### src/rtl/am_pkg.sv
// Shared answering-machine definitions: system clock rate, debounce FSM states
// and the default debounce depth used by key_debouncer.
package am_pkg;

   localparam int unsigned SYS_CLK_HZ       = 100_000_000;
   localparam int unsigned DEF_STABLE_TICKS = 20;

   typedef enum logic [1:0] {
      REL    = 2'd0,
      CONF_P = 2'd1,
      PRS    = 2'd2,
      CONF_R = 2'd3
   } deb_state_e;

endpackage : am_pkg

### src/rtl/key_debouncer_if.sv
// Key front-end bundle: divided tick source and raw keys in, clean levels and pulses out.
// KEY_DEBOUNCER_RELEASE_PULSE_EN adds the key_release pulse vector.
interface key_debouncer_if #(
   parameter int unsigned CHANNELS = 4
);
   logic                tick_src;
   logic [CHANNELS-1:0] key_in;
   logic [CHANNELS-1:0] key_level;
   logic [CHANNELS-1:0] key_press;
`ifdef KEY_DEBOUNCER_RELEASE_PULSE_EN
   logic [CHANNELS-1:0] key_release;

   modport master (output tick_src, output key_in,
                   input  key_level, input key_press, input key_release);
   modport slave  (input  tick_src, input key_in,
                   output key_level, output key_press, output key_release);
`else
   modport master (output tick_src, output key_in,
                   input  key_level, input key_press);
   modport slave  (input  tick_src, input key_in,
                   output key_level, output key_press);
`endif
endinterface : key_debouncer_if

### src/rtl/key_debounce_ch.sv
// One key channel: 2-flop synchroniser, tick-sampled confirm FSM and registered outputs.
// KEY_DEBOUNCER_RELEASE_PULSE_EN adds a one-clk key_release pulse.
module key_debounce_ch
   import am_pkg::*;
#(
   parameter int unsigned STABLE_TICKS   = DEF_STABLE_TICKS,
   parameter bit          KEY_ACTIVE_LOW = 1'b1
) (
   input  logic clk,
   input  logic rst_n,
   input  logic tick,
   input  logic key_raw,
`ifdef KEY_DEBOUNCER_RELEASE_PULSE_EN
   output logic key_release,
`endif
   output logic key_level,
   output logic key_press
);

   localparam int unsigned     CNT_W    = $clog2(STABLE_TICKS + 1);
   localparam logic [CNT_W-1:0] CNT_LAST = CNT_W'(STABLE_TICKS - 1);
   // Raw idle level, so the normalised sample resets to "released"
   localparam logic            RAW_IDLE = KEY_ACTIVE_LOW;

   logic             sync1_q, sync1_d, sync2_q, sync2_d;
   logic             sample_c;
   deb_state_e       state_q, state_d;
   logic [CNT_W-1:0] cnt_q, cnt_d;
   logic             key_level_q, key_level_d;
   logic             key_press_q, key_press_d;
`ifdef KEY_DEBOUNCER_RELEASE_PULSE_EN
   logic             key_release_q, key_release_d;
`endif

   always_comb begin
      sync1_d = key_raw;
      sync2_d = sync1_q;
   end

   assign sample_c = sync2_q ^ KEY_ACTIVE_LOW;

   // State, counter and output registers
   always_ff @(posedge clk or negedge rst_n) begin
      if (!rst_n) begin
         sync1_q       <= RAW_IDLE;
         sync2_q       <= RAW_IDLE;
         state_q       <= REL;
         cnt_q         <= '0;
         key_level_q   <= 1'b0;
         key_press_q   <= 1'b0;
`ifdef KEY_DEBOUNCER_RELEASE_PULSE_EN
         key_release_q <= 1'b0;
`endif
      end else begin
         sync1_q       <= sync1_d;
         sync2_q       <= sync2_d;
         state_q       <= state_d;
         cnt_q         <= cnt_d;
         key_level_q   <= key_level_d;
         key_press_q   <= key_press_d;
`ifdef KEY_DEBOUNCER_RELEASE_PULSE_EN
         key_release_q <= key_release_d;
`endif
      end
   end

   // Next state; cnt_q is 0 in REL/PRS, so CNT_LAST == 0 covers STABLE_TICKS == 1
   always_comb begin
      state_d = state_q;
      cnt_d   = cnt_q;
      if (tick) begin
         unique case (state_q)
            REL: begin
               if (sample_c) begin
                  if (cnt_q == CNT_LAST) begin
                     state_d = PRS;
                     cnt_d   = '0;
                  end else begin
                     state_d = CONF_P;
                     cnt_d   = CNT_W'(1);
                  end
               end
            end
            CONF_P: begin
               if (!sample_c) begin
                  state_d = REL;
                  cnt_d   = '0;
               end else if (cnt_q == CNT_LAST) begin
                  state_d = PRS;
                  cnt_d   = '0;
               end else begin
                  cnt_d   = cnt_q + CNT_W'(1);
               end
            end
            PRS: begin
               if (!sample_c) begin
                  if (cnt_q == CNT_LAST) begin
                     state_d = REL;
                     cnt_d   = '0;
                  end else begin
                     state_d = CONF_R;
                     cnt_d   = CNT_W'(1);
                  end
               end
            end
            CONF_R: begin
               if (sample_c) begin
                  state_d = PRS;
                  cnt_d   = '0;
               end else if (cnt_q == CNT_LAST) begin
                  state_d = REL;
                  cnt_d   = '0;
               end else begin
                  cnt_d   = cnt_q + CNT_W'(1);
               end
            end
            default: begin
               state_d = REL;
               cnt_d   = '0;
            end
         endcase
      end
   end

   // Level follows the accepted state; pulses mark its edges
   always_comb begin
      key_level_d   = (state_d == PRS) || (state_d == CONF_R);
      key_press_d   = key_level_d & ~key_level_q;
`ifdef KEY_DEBOUNCER_RELEASE_PULSE_EN
      key_release_d = ~key_level_d & key_level_q;
`endif
   end

   assign key_level   = key_level_q;
   assign key_press   = key_press_q;
`ifdef KEY_DEBOUNCER_RELEASE_PULSE_EN
   assign key_release = key_release_q;
`endif

endmodule : key_debounce_ch

### src/rtl/key_debouncer.sv
// Multichannel key debouncer sampled by the synchronised 1 kHz divider output.
// KEY_DEBOUNCER_RELEASE_PULSE_EN adds per-channel key_release pulses.
module key_debouncer
   import am_pkg::*;
#(
   parameter int unsigned CHANNELS       = 4,
   parameter int unsigned STABLE_TICKS   = DEF_STABLE_TICKS,
   parameter bit          KEY_ACTIVE_LOW = 1'b1
) (
   input  logic             clk,
   input  logic             rst_n,
   key_debouncer_if.slave   bus
);

   logic tick_s1_q, tick_s1_d;
   logic tick_s2_q, tick_s2_d;
   logic tick_s3_q, tick_s3_d;
   logic tick_q,    tick_d;

   logic [CHANNELS-1:0] ch_level;
   logic [CHANNELS-1:0] ch_press;
`ifdef KEY_DEBOUNCER_RELEASE_PULSE_EN
   logic [CHANNELS-1:0] ch_release;
`endif

   // Tick source is only ever sampled; its rising edge becomes a one-clk strobe
   always_comb begin
      tick_s1_d = bus.tick_src;
      tick_s2_d = tick_s1_q;
      tick_s3_d = tick_s2_q;
      tick_d    = tick_s2_q & ~tick_s3_q;
   end

   always_ff @(posedge clk or negedge rst_n) begin
      if (!rst_n) begin
         tick_s1_q <= 1'b0;
         tick_s2_q <= 1'b0;
         tick_s3_q <= 1'b0;
         tick_q    <= 1'b0;
      end else begin
         tick_s1_q <= tick_s1_d;
         tick_s2_q <= tick_s2_d;
         tick_s3_q <= tick_s3_d;
         tick_q    <= tick_d;
      end
   end

   for (genvar i = 0; i < CHANNELS; i++) begin : g_ch
      key_debounce_ch #(
         .STABLE_TICKS   (STABLE_TICKS),
         .KEY_ACTIVE_LOW (KEY_ACTIVE_LOW)
      ) u_ch (
         .clk         (clk),
         .rst_n       (rst_n),
         .tick        (tick_q),
         .key_raw     (bus.key_in[i]),
`ifdef KEY_DEBOUNCER_RELEASE_PULSE_EN
         .key_release (ch_release[i]),
`endif
         .key_level   (ch_level[i]),
         .key_press   (ch_press[i])
      );
   end

   assign bus.key_level   = ch_level;
   assign bus.key_press   = ch_press;
`ifdef KEY_DEBOUNCER_RELEASE_PULSE_EN
   assign bus.key_release = ch_release;
`endif

endmodule : key_debouncer
### src/flat_wrapper.sv
// flat-port wrapper written by rule: the top's interface ports become plain ports
module key_debouncer_flat import am_pkg::*;
#(
   parameter int unsigned CHANNELS       = 4,
   parameter int unsigned STABLE_TICKS   = DEF_STABLE_TICKS,
   parameter bit          KEY_ACTIVE_LOW = 1'b1
)
  (clk, rst_n, bus_tick_src, bus_key_in, bus_key_level, bus_key_press);
  key_debouncer_if #(.CHANNELS(CHANNELS)) bus_i ();
  input  logic clk;
  input  logic rst_n;
  input wire logic [$bits(bus_i.tick_src)-1:0] bus_tick_src;
  input wire logic [$bits(bus_i.key_in)-1:0] bus_key_in;
  output wire logic [$bits(bus_i.key_level)-1:0] bus_key_level;
  output wire logic [$bits(bus_i.key_press)-1:0] bus_key_press;
  assign bus_i.tick_src = bus_tick_src;
  assign bus_i.key_in = bus_key_in;
  assign bus_key_level = bus_i.key_level;
  assign bus_key_press = bus_i.key_press;
  key_debouncer #(.CHANNELS(CHANNELS), .STABLE_TICKS(STABLE_TICKS), .KEY_ACTIVE_LOW(KEY_ACTIVE_LOW)) u_core (.clk(clk), .rst_n(rst_n), .bus(bus_i));
endmodule
### config.mk
export PLATFORM = ihp-sg13g2
export DESIGN_NAME = key_debouncer_flat
export DESIGN_NICKNAME = d
export VERILOG_FILES = /design/src/rtl/am_pkg.sv /design/src/rtl/key_debouncer_if.sv /design/src/rtl/key_debounce_ch.sv /design/src/rtl/key_debouncer.sv /design/src/flat_wrapper.sv
export SDC_FILE = /design/constraint.sdc
export NUM_CORES = 1
export LEC_CHECK = 0
export BUFFER_PORTS_ARGS = -buffer_cell sg13g2_buf_2
export CORE_MARGIN = 22
export CORE_UTILIZATION = 50
export DETAILED_ROUTE_END_ITERATION = 16
export GPL_TIMING_DRIVEN = 0
export PLACE_DENSITY = 0.8
export SYNTH_ARGS = -nofsm -noshare
export SYNTH_HDL_FRONTEND = slang
export SYNTH_HIERARCHICAL = 1
export SYNTH_SLANG_ARGS = --single-unit
export TNS_END_PERCENT = 50
### constraint.sdc
create_clock -name clk -period 1.6 [get_ports clk]
set_clock_uncertainty 0.05 [all_clocks]
set_input_delay 0 -clock clk [delete_from_list [all_inputs] [get_ports clk]]
set_output_delay 0 -clock clk [all_outputs]
set_load 0.05 [all_outputs]
==> summary.md, run 1 <==
| Metric | Value |
|---|---|
| Seq/Total Area, Yosys | `57.70%` |
| Most frequent cells after synthesis | `dfrbpq_1, nand2_1, o21ai_1` |
| Hpwl dp | `3.830 mm` |
| CP Max Fanout | `8` |
| Count leader, synth | `dfrbpq_1` |
| Cell Chain, Critical Path | `buf_1, buf_1, nand3_1, o21ai_1, a22oi_1, o21ai_1` |
| Largest net degree at the start of global routing | `9` |
| Clock buffer depth | `2` |
| Via Count | `1,532` |
| RSZ-0062 raised after global routing | `no` |
| P&R area growth vs syn | `12.19%` |
| Reg2Reg Depth | `6` |
| Setup TNS Final | `0 ns` |
| Post-Syn Nets | `216` |
| Slew Limit Fails | `0` |
| Final Cycle Share | `70.48%` |
| CP max stage delay | `0.19 ns` |
| Row Count | `22` |
| Synth Warn # | `8` |
| Seq cells post-synth | `44` |
| Total GRT Usage | `4.480%` |
| WL final | `5.302 mm` |
| Wl on Metal2 | `3.071 mm` |
| Vias in the first global route | `between 1,500 and 2,000` |
| Quantity of gates resized following cts | `0` |
| Multi-input gate area | `between 1000 and 1500 um^2` |
| Crit-path slowest cell | `buf_1` |
| 1st-iter DRT viols | `32` |
| H-tree depth | `3` |
| Ys flop type | `dfrbpq_1` |
| IO Pins | `15` |
| Area share of the largest cell type after synthesis | `57.70%` |
| # setup viols final | `0` |
| Final Util | `58.66%` |
| P_leak | `between 200 and 250 nW` |
| # diodes | `0` |
| Synth cell types | `18` |
| Die area | `17,010 um^2` |
| Synth area leaders | `dfrbpq_1, o21ai_1, nand2_1` |
| CP Class | `reg -> reg` |
| Clk slew on worst S/H paths | `0.04 ns` |
| CTS tree | `done` |
| PD cells | `between 500 and 600 nW/um^2` |
| TritonCTS buffer count | `9` |
| Hold WC Path Type | `in -> async` |
| Worst Path Required | `1.65 ns` |
| Crit path max-delay family | `buffers and inverters` |
| Initial Util | `about 52%` |
| Avg WL per Cell | `20.87 um` |
| WP data arrival | `1.17 ns` |
| Tapcells | `0` |
| Syn avg cell area | `17.87 um^2` |
| GR Overflow Total | `0` |
| Post-route ant nets | `0` |
| Netlist Area Pre-Place | `3736 um^2` |
| Worst setup EP type | `register` |
| Flop2flop setup slack | `0.47 ns` |
| Wire length on Metal4 | `28 um` |
| Worst-Skew Late Latency | `0.22 ns` |
| # fillers | `379` |
| Achievable frequency | `886.8 MHz` |
| Slew @ Worst Pin | `0.2318 ns` |
| Min Tclk post-route | `1.128 ns` |
| Vias per cell | `6.031` |
| Crit path buf inv count | `2` |
| Antenna violations before repair | `0` |
| Final Hold Viols | `0` |
| First-pass GRT wire length | `8.820 mm` |
| Worst vdd ir | `0.003515 V` |
| Port buffer count | `14` |
| Startpoint class of the critical path | `register` |
| Max-cap violations | `0` |
| Mapped Cells | `209` |
| Register Area | `2156 um^2` |
| RePlAce Congestion | `about 0.50` |
| Max-fanout violation count | `0` |
| Share of cells above drive strength 1 | `about 14%` |
| Reg2reg end | `u_core/g_ch[3].u_ch/cnt_q[4]` |
| R2R Path Start | `u_core/tick_q` |
| Clk root buf | `buf_4` |
| 1st-pass router iterations | `5` |
| Num Clock Sinks | `44` |
| Largest area contributor in the netlist | `dfrbpq_1` |
| Slew headroom | `90.76%` |
| Outcome | `complete, no violations` |
| WL Metal3 | `2.202 mm` |
| Core area | `7145 um^2` |
| DRC Markers | `0` |
| Fin nets | `~260` |
| Die width | `130.4 um` |
| Die Y | `130.4 um` |
cell usage in the layout (no fill, tap or decap), drive strengths merged:
master	netlist	final
a21o	12	12
a21oi	12	12
a22oi	4	4
and2	4	4
buf	0	36
dfrbpq	44	44
dlygate4sd3	0	5
inv	20	24
mux2	8	8
nand2	36	36
nand2b	12	12
nand3	4	4
nand4	4	4
nor2b	1	1
nor3	16	16
o21ai	28	28
xor2	4	4
report_power, final:
group	switching, mW	internal, mW
registers	0.0920	1.63
clock network	0.232	0.214
logic	0.135	0.112
worst max-delay path by stage:
stage,from,end,slack (ns),cells after the start
finish,u_core/tick_q,u_core/g_ch[3].u_ch/cnt_q[4],0.47,6
floorplan,u_core/tick_q,u_core/g_ch[0].u_ch/cnt_q[4],0.55,4
global placement,u_core/tick_q,u_core/g_ch[0].u_ch/cnt_q[4],0.35,4
global route,u_core/tick_q,u_core/g_ch[3].u_ch/cnt_q[3],0.39,6
detailed placement,u_core/tick_q,u_core/g_ch[3].u_ch/cnt_q[4],0.49,6
CTS,u_core/tick_q,u_core/g_ch[3].u_ch/cnt_q[4],0.49,6
worst register-to-register path, delay by kind of cell, from the launching register on:
kind / cells / stage delay (ns)
compound gates: 3 / 0.30
buf+inv: 2 / 0.31
simple gates: 1 / 0.17
flops: 1 / 0.18
cell type report:
type | count | share of cell area [%]
multi-input cells | 145 | 35.11
inverters | 20 | 2.597
flip-flops and latches | 44 | 51.43
clock buffers | 9 | 3.117
clock inverters | 4 | 0.5195
repair buffers | 32 | 7.229
cells by family after synthesis:
family,Yosys count,synth area share (%)
compound gates,56,14.96
xor+xnor,4,1.554
buf+inv,20,2.914
flops,44,57.70
mux,8,3.886
simple gates,77,18.99
layer usage:
| metal | track usage [%] | share of wire (%) |
|---|---|---|
| Metal2 | 11.76 | 58 |
| Metal3 | 6.782 | 42 |
| Metal4 | 0 | 0.53 |
| Metal5 | 0 | 0 |
through the flow:
stage | instances | cell area, um^2 | setup WS, ns | hold WS [ns] | total power [mW]
2_1_floorplan | 209 | 3736 | 0.5495 | -0.01777 | 1.894
3_3_place_gp | 223 | 3863 | 0.3468 | 0.04131 | 1.951
3_5_place_dp | 236 | 3957 | 0.4898 | 0.04207 | 1.974
4_1_cts | 254 | 4191 | 0.4901 | 0.06242 | 2.424
5_1_grt | 254 | 4191 | 0.3892 | 0.05966 | 2.508
6_report | 254 | 4191 | 0.4723 | 0.06126 | 2.413
registers in the layout (all words and copies together), names as in the netlist:
signal	cells
u_core/g_ch.u_ch/state_q	4
u_core/g_ch.u_ch/key_press	4
u_core/g_ch.u_ch/cnt_q	20
u_core/tick_q	1
u_core/tick_s2_q	1
u_core/tick_s3_q	1
u_core/g_ch.u_ch/key_level	4
u_core/tick_s1_q	1
u_core/g_ch.u_ch/sync1_q	4
u_core/g_ch.u_ch/sync2_q	4
timing repair:
item / in CTS / in global routing
setup buffers: 0 / 0
hold buffers: 5 / 0
endpoints found under the hold margin: 5 / 0
No activity file was read; power rests on OpenSTA's default activity.
==> run 2: changes to the inputs <==
Clock period 1.6 ns to 1.2 ns, I/O delays scaled along.
==> summary.md, run 2 (synthesis gave the netlist of run 1 again) <==
| Metric | Value |
|---|---|
| Hold WC Path Type | `in -> async` |
| RePlAce Congestion | `0.5025 (unchanged)` |
| Part of the power in combinational logic | `10.3% (about the same)` |
| Wl on Metal2 | `3.069 mm (about the same)` |
| DRC Markers | `0 (unchanged)` |
| GR Util Metal3 | `6.782% (unchanged)` |
| 1st-pass router iterations | `5 (unchanged)` |
| WL Metal3 | `2.202 mm (unchanged)` |
| Max-fanout violation count | `0 (unchanged)` |
| RSZ-0062 raised after global routing | `no` |
| CP max stage delay | `0.19 ns (about the same)` |
| GR Overflow Total | `0 (unchanged)` |
| Hpwl dp | `3.830 mm (unchanged)` |
| Largest net degree at the start of global routing | `9 (unchanged)` |
| CTS tree | `done` |
| Largest register FFs | `20 (unchanged)` |
| Total GRT Usage | `4.480% (unchanged)` |
| Port buffer count | `14 (unchanged)` |
| # fillers | `378 (-0.26%)` |
| Setup bufs post-CTS | `0 (unchanged)` |
| Sw Ratio | `19.04% (about the same)` |
| Row Count | `22 (unchanged)` |
| Critical Path Start | `u_core/tick_q` |
| Busiest grt layer | `Metal2` |
| P_leak | `206.1 nW (about the same)` |
| H-tree depth | `3 (unchanged)` |
| CP Max Fanout | `8 (unchanged)` |
| Dpl ws | `0.08983 ns (-0.4000 ns)` |
| Outcome | `complete, no violations` |
| Metal4 global-route usage | `0% (unchanged)` |
| Max-cap violations | `0 (unchanged)` |
| IO Pins | `15 (unchanged)` |
| Worst-Skew Late Latency | `0.22 ns (about the same)` |
| Cell Chain, Critical Path | `buf_1, buf_1, nand3_1, o21ai_1, a22oi_1, o21ai_1` |
| # diodes | `0 (unchanged)` |
| CP Class | `reg -> reg` |
| TritonCTS buffer count | `9 (unchanged)` |
| Worst setup EP type | `register` |
| Area after DPL | `3957 um^2 (unchanged)` |
| Clock power frac | `18.5% (about the same)` |
| Initial Util | `52.29% (unchanged)` |
| Clock buffer depth | `2 (unchanged)` |
| Slew Limit Fails | `0 (unchanged)` |
| First-pass GRT wire length | `8.820 mm (unchanged)` |
| Die area | `17,010 um^2 (unchanged)` |
| Largest reg by FF count | `u_core/g_ch.u_ch/cnt_q` |
| Num Clock Sinks | `44 (unchanged)` |
| Worst Path Required | `1.25 ns (-0.40 ns)` |
| Min Tclk post-route | `1.108 ns (-0.01954 ns)` |
| Wire length on Metal4 | `33 um (+18%)` |
| Antenna violations before repair | `0 (unchanged)` |
| Avg WL per Cell | `20.88 um (about the same)` |
| Sw power | `0.6128 mW (+33%)` |
| WL final | `5.304 mm (about the same)` |
| Post-route ant nets | `0 (unchanged)` |
| Crit-path slowest cell | `buf_1` |
| P&R area growth vs syn | `12.24% (about the same)` |
| Via Count | `1,535 (+0.20%)` |
| Reg2Reg Depth | `6 (unchanged)` |
| 1st-iter DRT viols | `31 (-3.1%)` |
| Clk slew on worst S/H paths | `0.04 ns (about the same)` |
| Slew @ Worst Pin | `0.2314 ns (-0.0003321 ns)` |
| Die Y | `130.4 um (unchanged)` |
| Share of cells above drive strength 1 | `14.57% (+0.39 points)` |
| Worst vdd ir | `0.004687 V (+33%)` |
| Global routing Metal2 resource utilization | `11.76% (unchanged)` |
| WP data arrival | `1.15 ns (-0.02 ns)` |
| Commonest non-fill, non-tap cell in the layout | `dfrbpq_1` |
| Core area | `7145 um^2 (unchanged)` |
| Worst setup margin | `0.09189 ns (-0.3805 ns)` |
| Final Cycle Share | `92.34% (+22 points)` |
| Cell-internal power | `2.605 mW (+33%)` |
| Fin nets | `259 (unchanged)` |
| Tapcells | `0 (unchanged)` |
| Achievable frequency | `902.4 MHz (+1.8%)` |
| PD cells | `767.4 nW/um^2 (+33%)` |
| Post-route cell area | `4193 um^2 (about the same)` |
| Vias per cell | `6.043 (+0.20%)` |
| Final Hold Viols | `0 (unchanged)` |
| Slew headroom | `90.77% (about the same)` |
| Flop pwr share | `71.2% (about the same)` |
| Clk root buf | `buf_4` |
| Vias in the first global route | `1,547 (unchanged)` |
| Startpoint class of the critical path | `register` |
| # setup viols final | `0 (unchanged)` |
| R2R Path Start | `u_core/tick_q` |
| Most frequent cells in the layout | `dfrbpq_1, nand2_1, o21ai_1` |
| Die width | `130.4 um (unchanged)` |
run 2: cell count changes in the layout (fill, tap and decap cells not counted):
cell   previous run  this run
buf_1            13        12
buf_2            14        15
run 2: worst max-delay path, delay by kind of cell, from the launching register on:
family	cells	cell delay, ns
simple gates	1	0.15
buf+inv	2	0.31
compound gates	3	0.28
flops	1	0.18
run 2: final timing paths:
| kind | to | slack, ns |
|---|---|---|
| worst max-delay path | u_core/g_ch[0].u_ch/cnt_q[4] | 0.09 |
| max in group asynchronous | u_core/g_ch[3].u_ch/cnt_q[3] | 0.66 |
| worst min-delay path | u_core/g_ch[1].u_ch/state_q[0] | 0.06 |
| min in group clk | u_core/tick_s2_q | 0.15 |
| worst max register to register | u_core/g_ch[0].u_ch/cnt_q[4] | 0.09 |
| worst min register to register | u_core/tick_s2_q | 0.15 |
run 2: final cells by class:
type	count	area [um^2]	area share [%]
flip-flops and latches	44	2156	51.41
multi-input cells	145	1471	35.09
repair buffers	32	304.8	7.270
clock buffers	9	130.6	3.116
inverters	20	108.9	2.596
clock inverters	4	21.77	0.5193
run 2: per-stage QoR:
step	setup TNS [ns]	utilization [%]	total power, mW	hold slack (ns)	std cells
floorplan	0	-	2.526	-0.01777	209
global placement	-0.2173	54.06	2.602	0.04131	223
detailed placement	0	55.38	2.631	0.04207	236
CTS	0	58.66	3.232	0.06242	254
global route	0	58.68	3.345	0.05966	254
finish	0	58.68	3.218	0.06117	254
run 2: layer usage:
metal / share of wire (%) / vias up
Metal2: 58 / 684
Metal3: 42 / 12
Metal1: - / 839
Metal4: 0.62 / 0
Metal5: 0 / -
run 2: power groups by stage:
stage	Clock [mW]	Sequential, mW	Combinational [mW]
after floorplan	0	2.29	0.233
final	0.596	2.29	0.330
after CTS	0.612	2.29	0.329
after detailed placement	0	2.31	0.317
after global routing	0.668	2.31	0.369
after global placement	0	2.32	0.284
run 2: timing repair:
item                                   4_1_cts  5_1_grt
endpoints found under the hold margin        5        0
gates resized for setup                      0        1
hold buffers                                 5        0
setup endpoints to repair                    0        2
==> run 3: changes to the inputs <==
Clock period 1.2 ns to 1.1 ns, I/O delays scaled along.
==> summary.md, run 3 (synthesis gave the netlist of run 1 again) <==
| Metric | Value |
|---|---|
| Reg2Reg Depth | `5 (-1)` |
| Die width | `130.4 um (unchanged)` |
| H-tree depth | `3 (unchanged)` |
| Commonest non-fill, non-tap cell in the layout | `dfrbpq_1` |
| Clock buffer depth | `2 (unchanged)` |
| Setup bufs post-CTS | `0 (unchanged)` |
| Die Y | `130.4 um (unchanged)` |
| Vias in the first global route | `1,545 (-0.13%)` |
| Outcome | `complete, no violations` |
| Slew @ Worst Pin | `0.2326 ns (+0.001205 ns)` |
| Worst vdd ir | `0.005196 V (+11%)` |
| Max-cap violations | `0 (unchanged)` |
| First-pass GRT wire length | `8.820 mm (unchanged)` |
| TritonCTS buffer count | `9 (unchanged)` |
| # fillers | `375 (-0.79%)` |
| IO Pins | `15 (unchanged)` |
| Largest register FFs | `20 (unchanged)` |
| Final Hold Viols | `0 (unchanged)` |
| Slew headroom | `90.72% (about the same)` |
| Max-fanout violation count | `0 (unchanged)` |
| Sw power | `0.6703 mW (+9.4%)` |
| PD cells | `836.5 nW/um^2 (+9.0%)` |
| Clk root buf | `buf_4` |
| Post-route ant nets | `0 (unchanged)` |
| Tapcells | `0 (unchanged)` |
| Achievable frequency | `995.6 MHz (+10%)` |
| Antenna violations before repair | `0 (unchanged)` |
| Hold WC Path Type | `in -> async` |
| Multi-input gate area | `1471 um^2 (unchanged)` |
| Wl on Metal2 | `3.086 mm (+0.55%)` |
| WL Metal3 | `2.192 mm (-0.45%)` |
| Fin nets | `258 (-0.39%)` |
| CTS tree | `done` |
| Avg WL per Cell | `20.92 um (+0.21%)` |
| P_leak | `206.4 nW (+0.19%)` |
| DRC Markers | `0 (unchanged)` |
| Worst Path Required | `1.15 ns (-0.10 ns)` |
| P&R area growth vs syn | `12.43%` |
| Flop pwr share | `71.2% (about the same)` |
| Vias per cell | `6.040 (about the same)` |
| WP data arrival | `1.05 ns (-0.10 ns)` |
| 1st-pass router iterations | `4 (-1)` |
| Via Count | `1,528 (-0.46%)` |
| Power Total | `3.514 mW (+9.2%)` |
| Row Count | `22 (unchanged)` |
| Slew Limit Fails | `0 (unchanged)` |
| Num Clock Sinks | `44 (unchanged)` |
| Min Tclk post-route | `1.004 ns (-0.1037 ns)` |
| Final Cycle Share | `91.31% (-1.0 points)` |
| Cell-internal power | `2.843 mW (+9.2%)` |
| Register Area | `2156 um^2 (unchanged)` |
| GR Overflow Total | `0 (unchanged)` |
| Worst setup margin | `0.09555 ns (+0.003665 ns)` |
| Worst setup EP type | `register` |
| Hpwl dp | `3.830 mm (unchanged)` |
| Share of cells above drive strength 1 | `15.42% (+0.85 points)` |
| Clock power frac | `18.5% (about the same)` |
| Clk slew on worst S/H paths | `0.05 ns (about the same)` |
| Total GRT Usage | `4.480% (unchanged)` |
| Largest net degree at the start of global routing | `9 (unchanged)` |
| Dpl ws | `-0.01017 ns (-0.1000 ns)` |
| Wire length on Metal4 | `15 um (-55%)` |
| Startpoint class of the critical path | `register` |
| Initial Util | `52.29% (unchanged)` |
| Part of the power in combinational logic | `10.2% (about the same)` |
| 1st-iter DRT viols | `34 (+9.7%)` |
| Most frequent cells in the layout | `dfrbpq_1, nand2_1, o21ai_1` |
| CP Max Fanout | `8 (unchanged)` |
| Largest reg by FF count | `u_core/g_ch.u_ch/cnt_q` |
| CP Class | `reg -> reg` |
| RePlAce Congestion | `0.5025 (unchanged)` |
| Core area | `7145 um^2 (unchanged)` |
| Die area | `17,010 um^2 (unchanged)` |
| Sw Ratio | `19.07% (+0.031 points)` |
| Port buffer count | `14 (unchanged)` |
| Final Util | `58.79% (+0.10 points)` |
| RSZ-0062 raised after global routing | `no` |
| Worst hold margin | `0.06064 ns (-0.0005285 ns)` |
| Worst-Skew Late Latency | `0.22 ns (about the same)` |
| WL final | `5.294 mm (-0.19%)` |
| Setup TNS Final | `0 ns (unchanged)` |
| # diodes | `0 (unchanged)` |
| # setup viols final | `0 (unchanged)` |
## run 3: repair_timing
action	CTS	global route
hold endpoints to repair	5	0
resized for setup	2	3
hold buffers	5	0
setup endpoints to repair	2	7
## run 3: through the flow
step,instance area (um^2),std cells
after floorplan,3736,209
after global placement,3863,223
after detailed placement,3957,236
after CTS,4195,254
after global routing,4200,253
final,4200,253
## run 3: power groups by stage
stage          combinational, mW  sequential (mW)  clock (mW)
3_3_place_gp               0.310             2.53           0
3_5_place_dp               0.345             2.53           0
6_report                   0.360             2.50       0.651
4_1_cts                    0.360             2.50       0.667
2_1_floorplan              0.254             2.50           0
5_1_grt                    0.402             2.52       0.729
## run 3: area by class of cell
cell class / instances / share of cell area, %
clock inverter: 4 / 0.5184
inverter: 20 / 2.592
timing repair buffer: 31 / 7.430
multi-input combinational: 145 / 35.03
clock buffer: 9 / 3.110
sequential: 44 / 51.32
## run 3: final timing paths
path	startpoint	end	slack, ns
worst max-delay path	u_core/tick_q	u_core/g_ch[3].u_ch/cnt_q[4]	0.1
worst min-delay path	rst_n	u_core/g_ch[1].u_ch/state_q[0]	0.06
worst max register to register	u_core/tick_q	u_core/g_ch[3].u_ch/cnt_q[4]	0.1
worst min register to register	u_core/tick_s1_q	u_core/tick_s2_q	0.15
max in group asynchronous	rst_n	u_core/g_ch[3].u_ch/cnt_q[3]	0.56
min in group clk	u_core/tick_s1_q	u_core/tick_s2_q	0.15
## run 3: worst max-delay path, stage by stage (launching register included)
cell and delay (ns):
dfrbpq_1 0.25, buf_4 0.15, nand3_1 0.14, o21ai_1 0.13, a22oi_1 0.08, o21ai_1 0.09
## run 3: routing by layer
layer / track usage, % / share of wire [%]
Metal2: 11.79 / 58
Metal3: 6.762 / 41
Metal4: 0 / 0.28
Metal5: 0 / 0
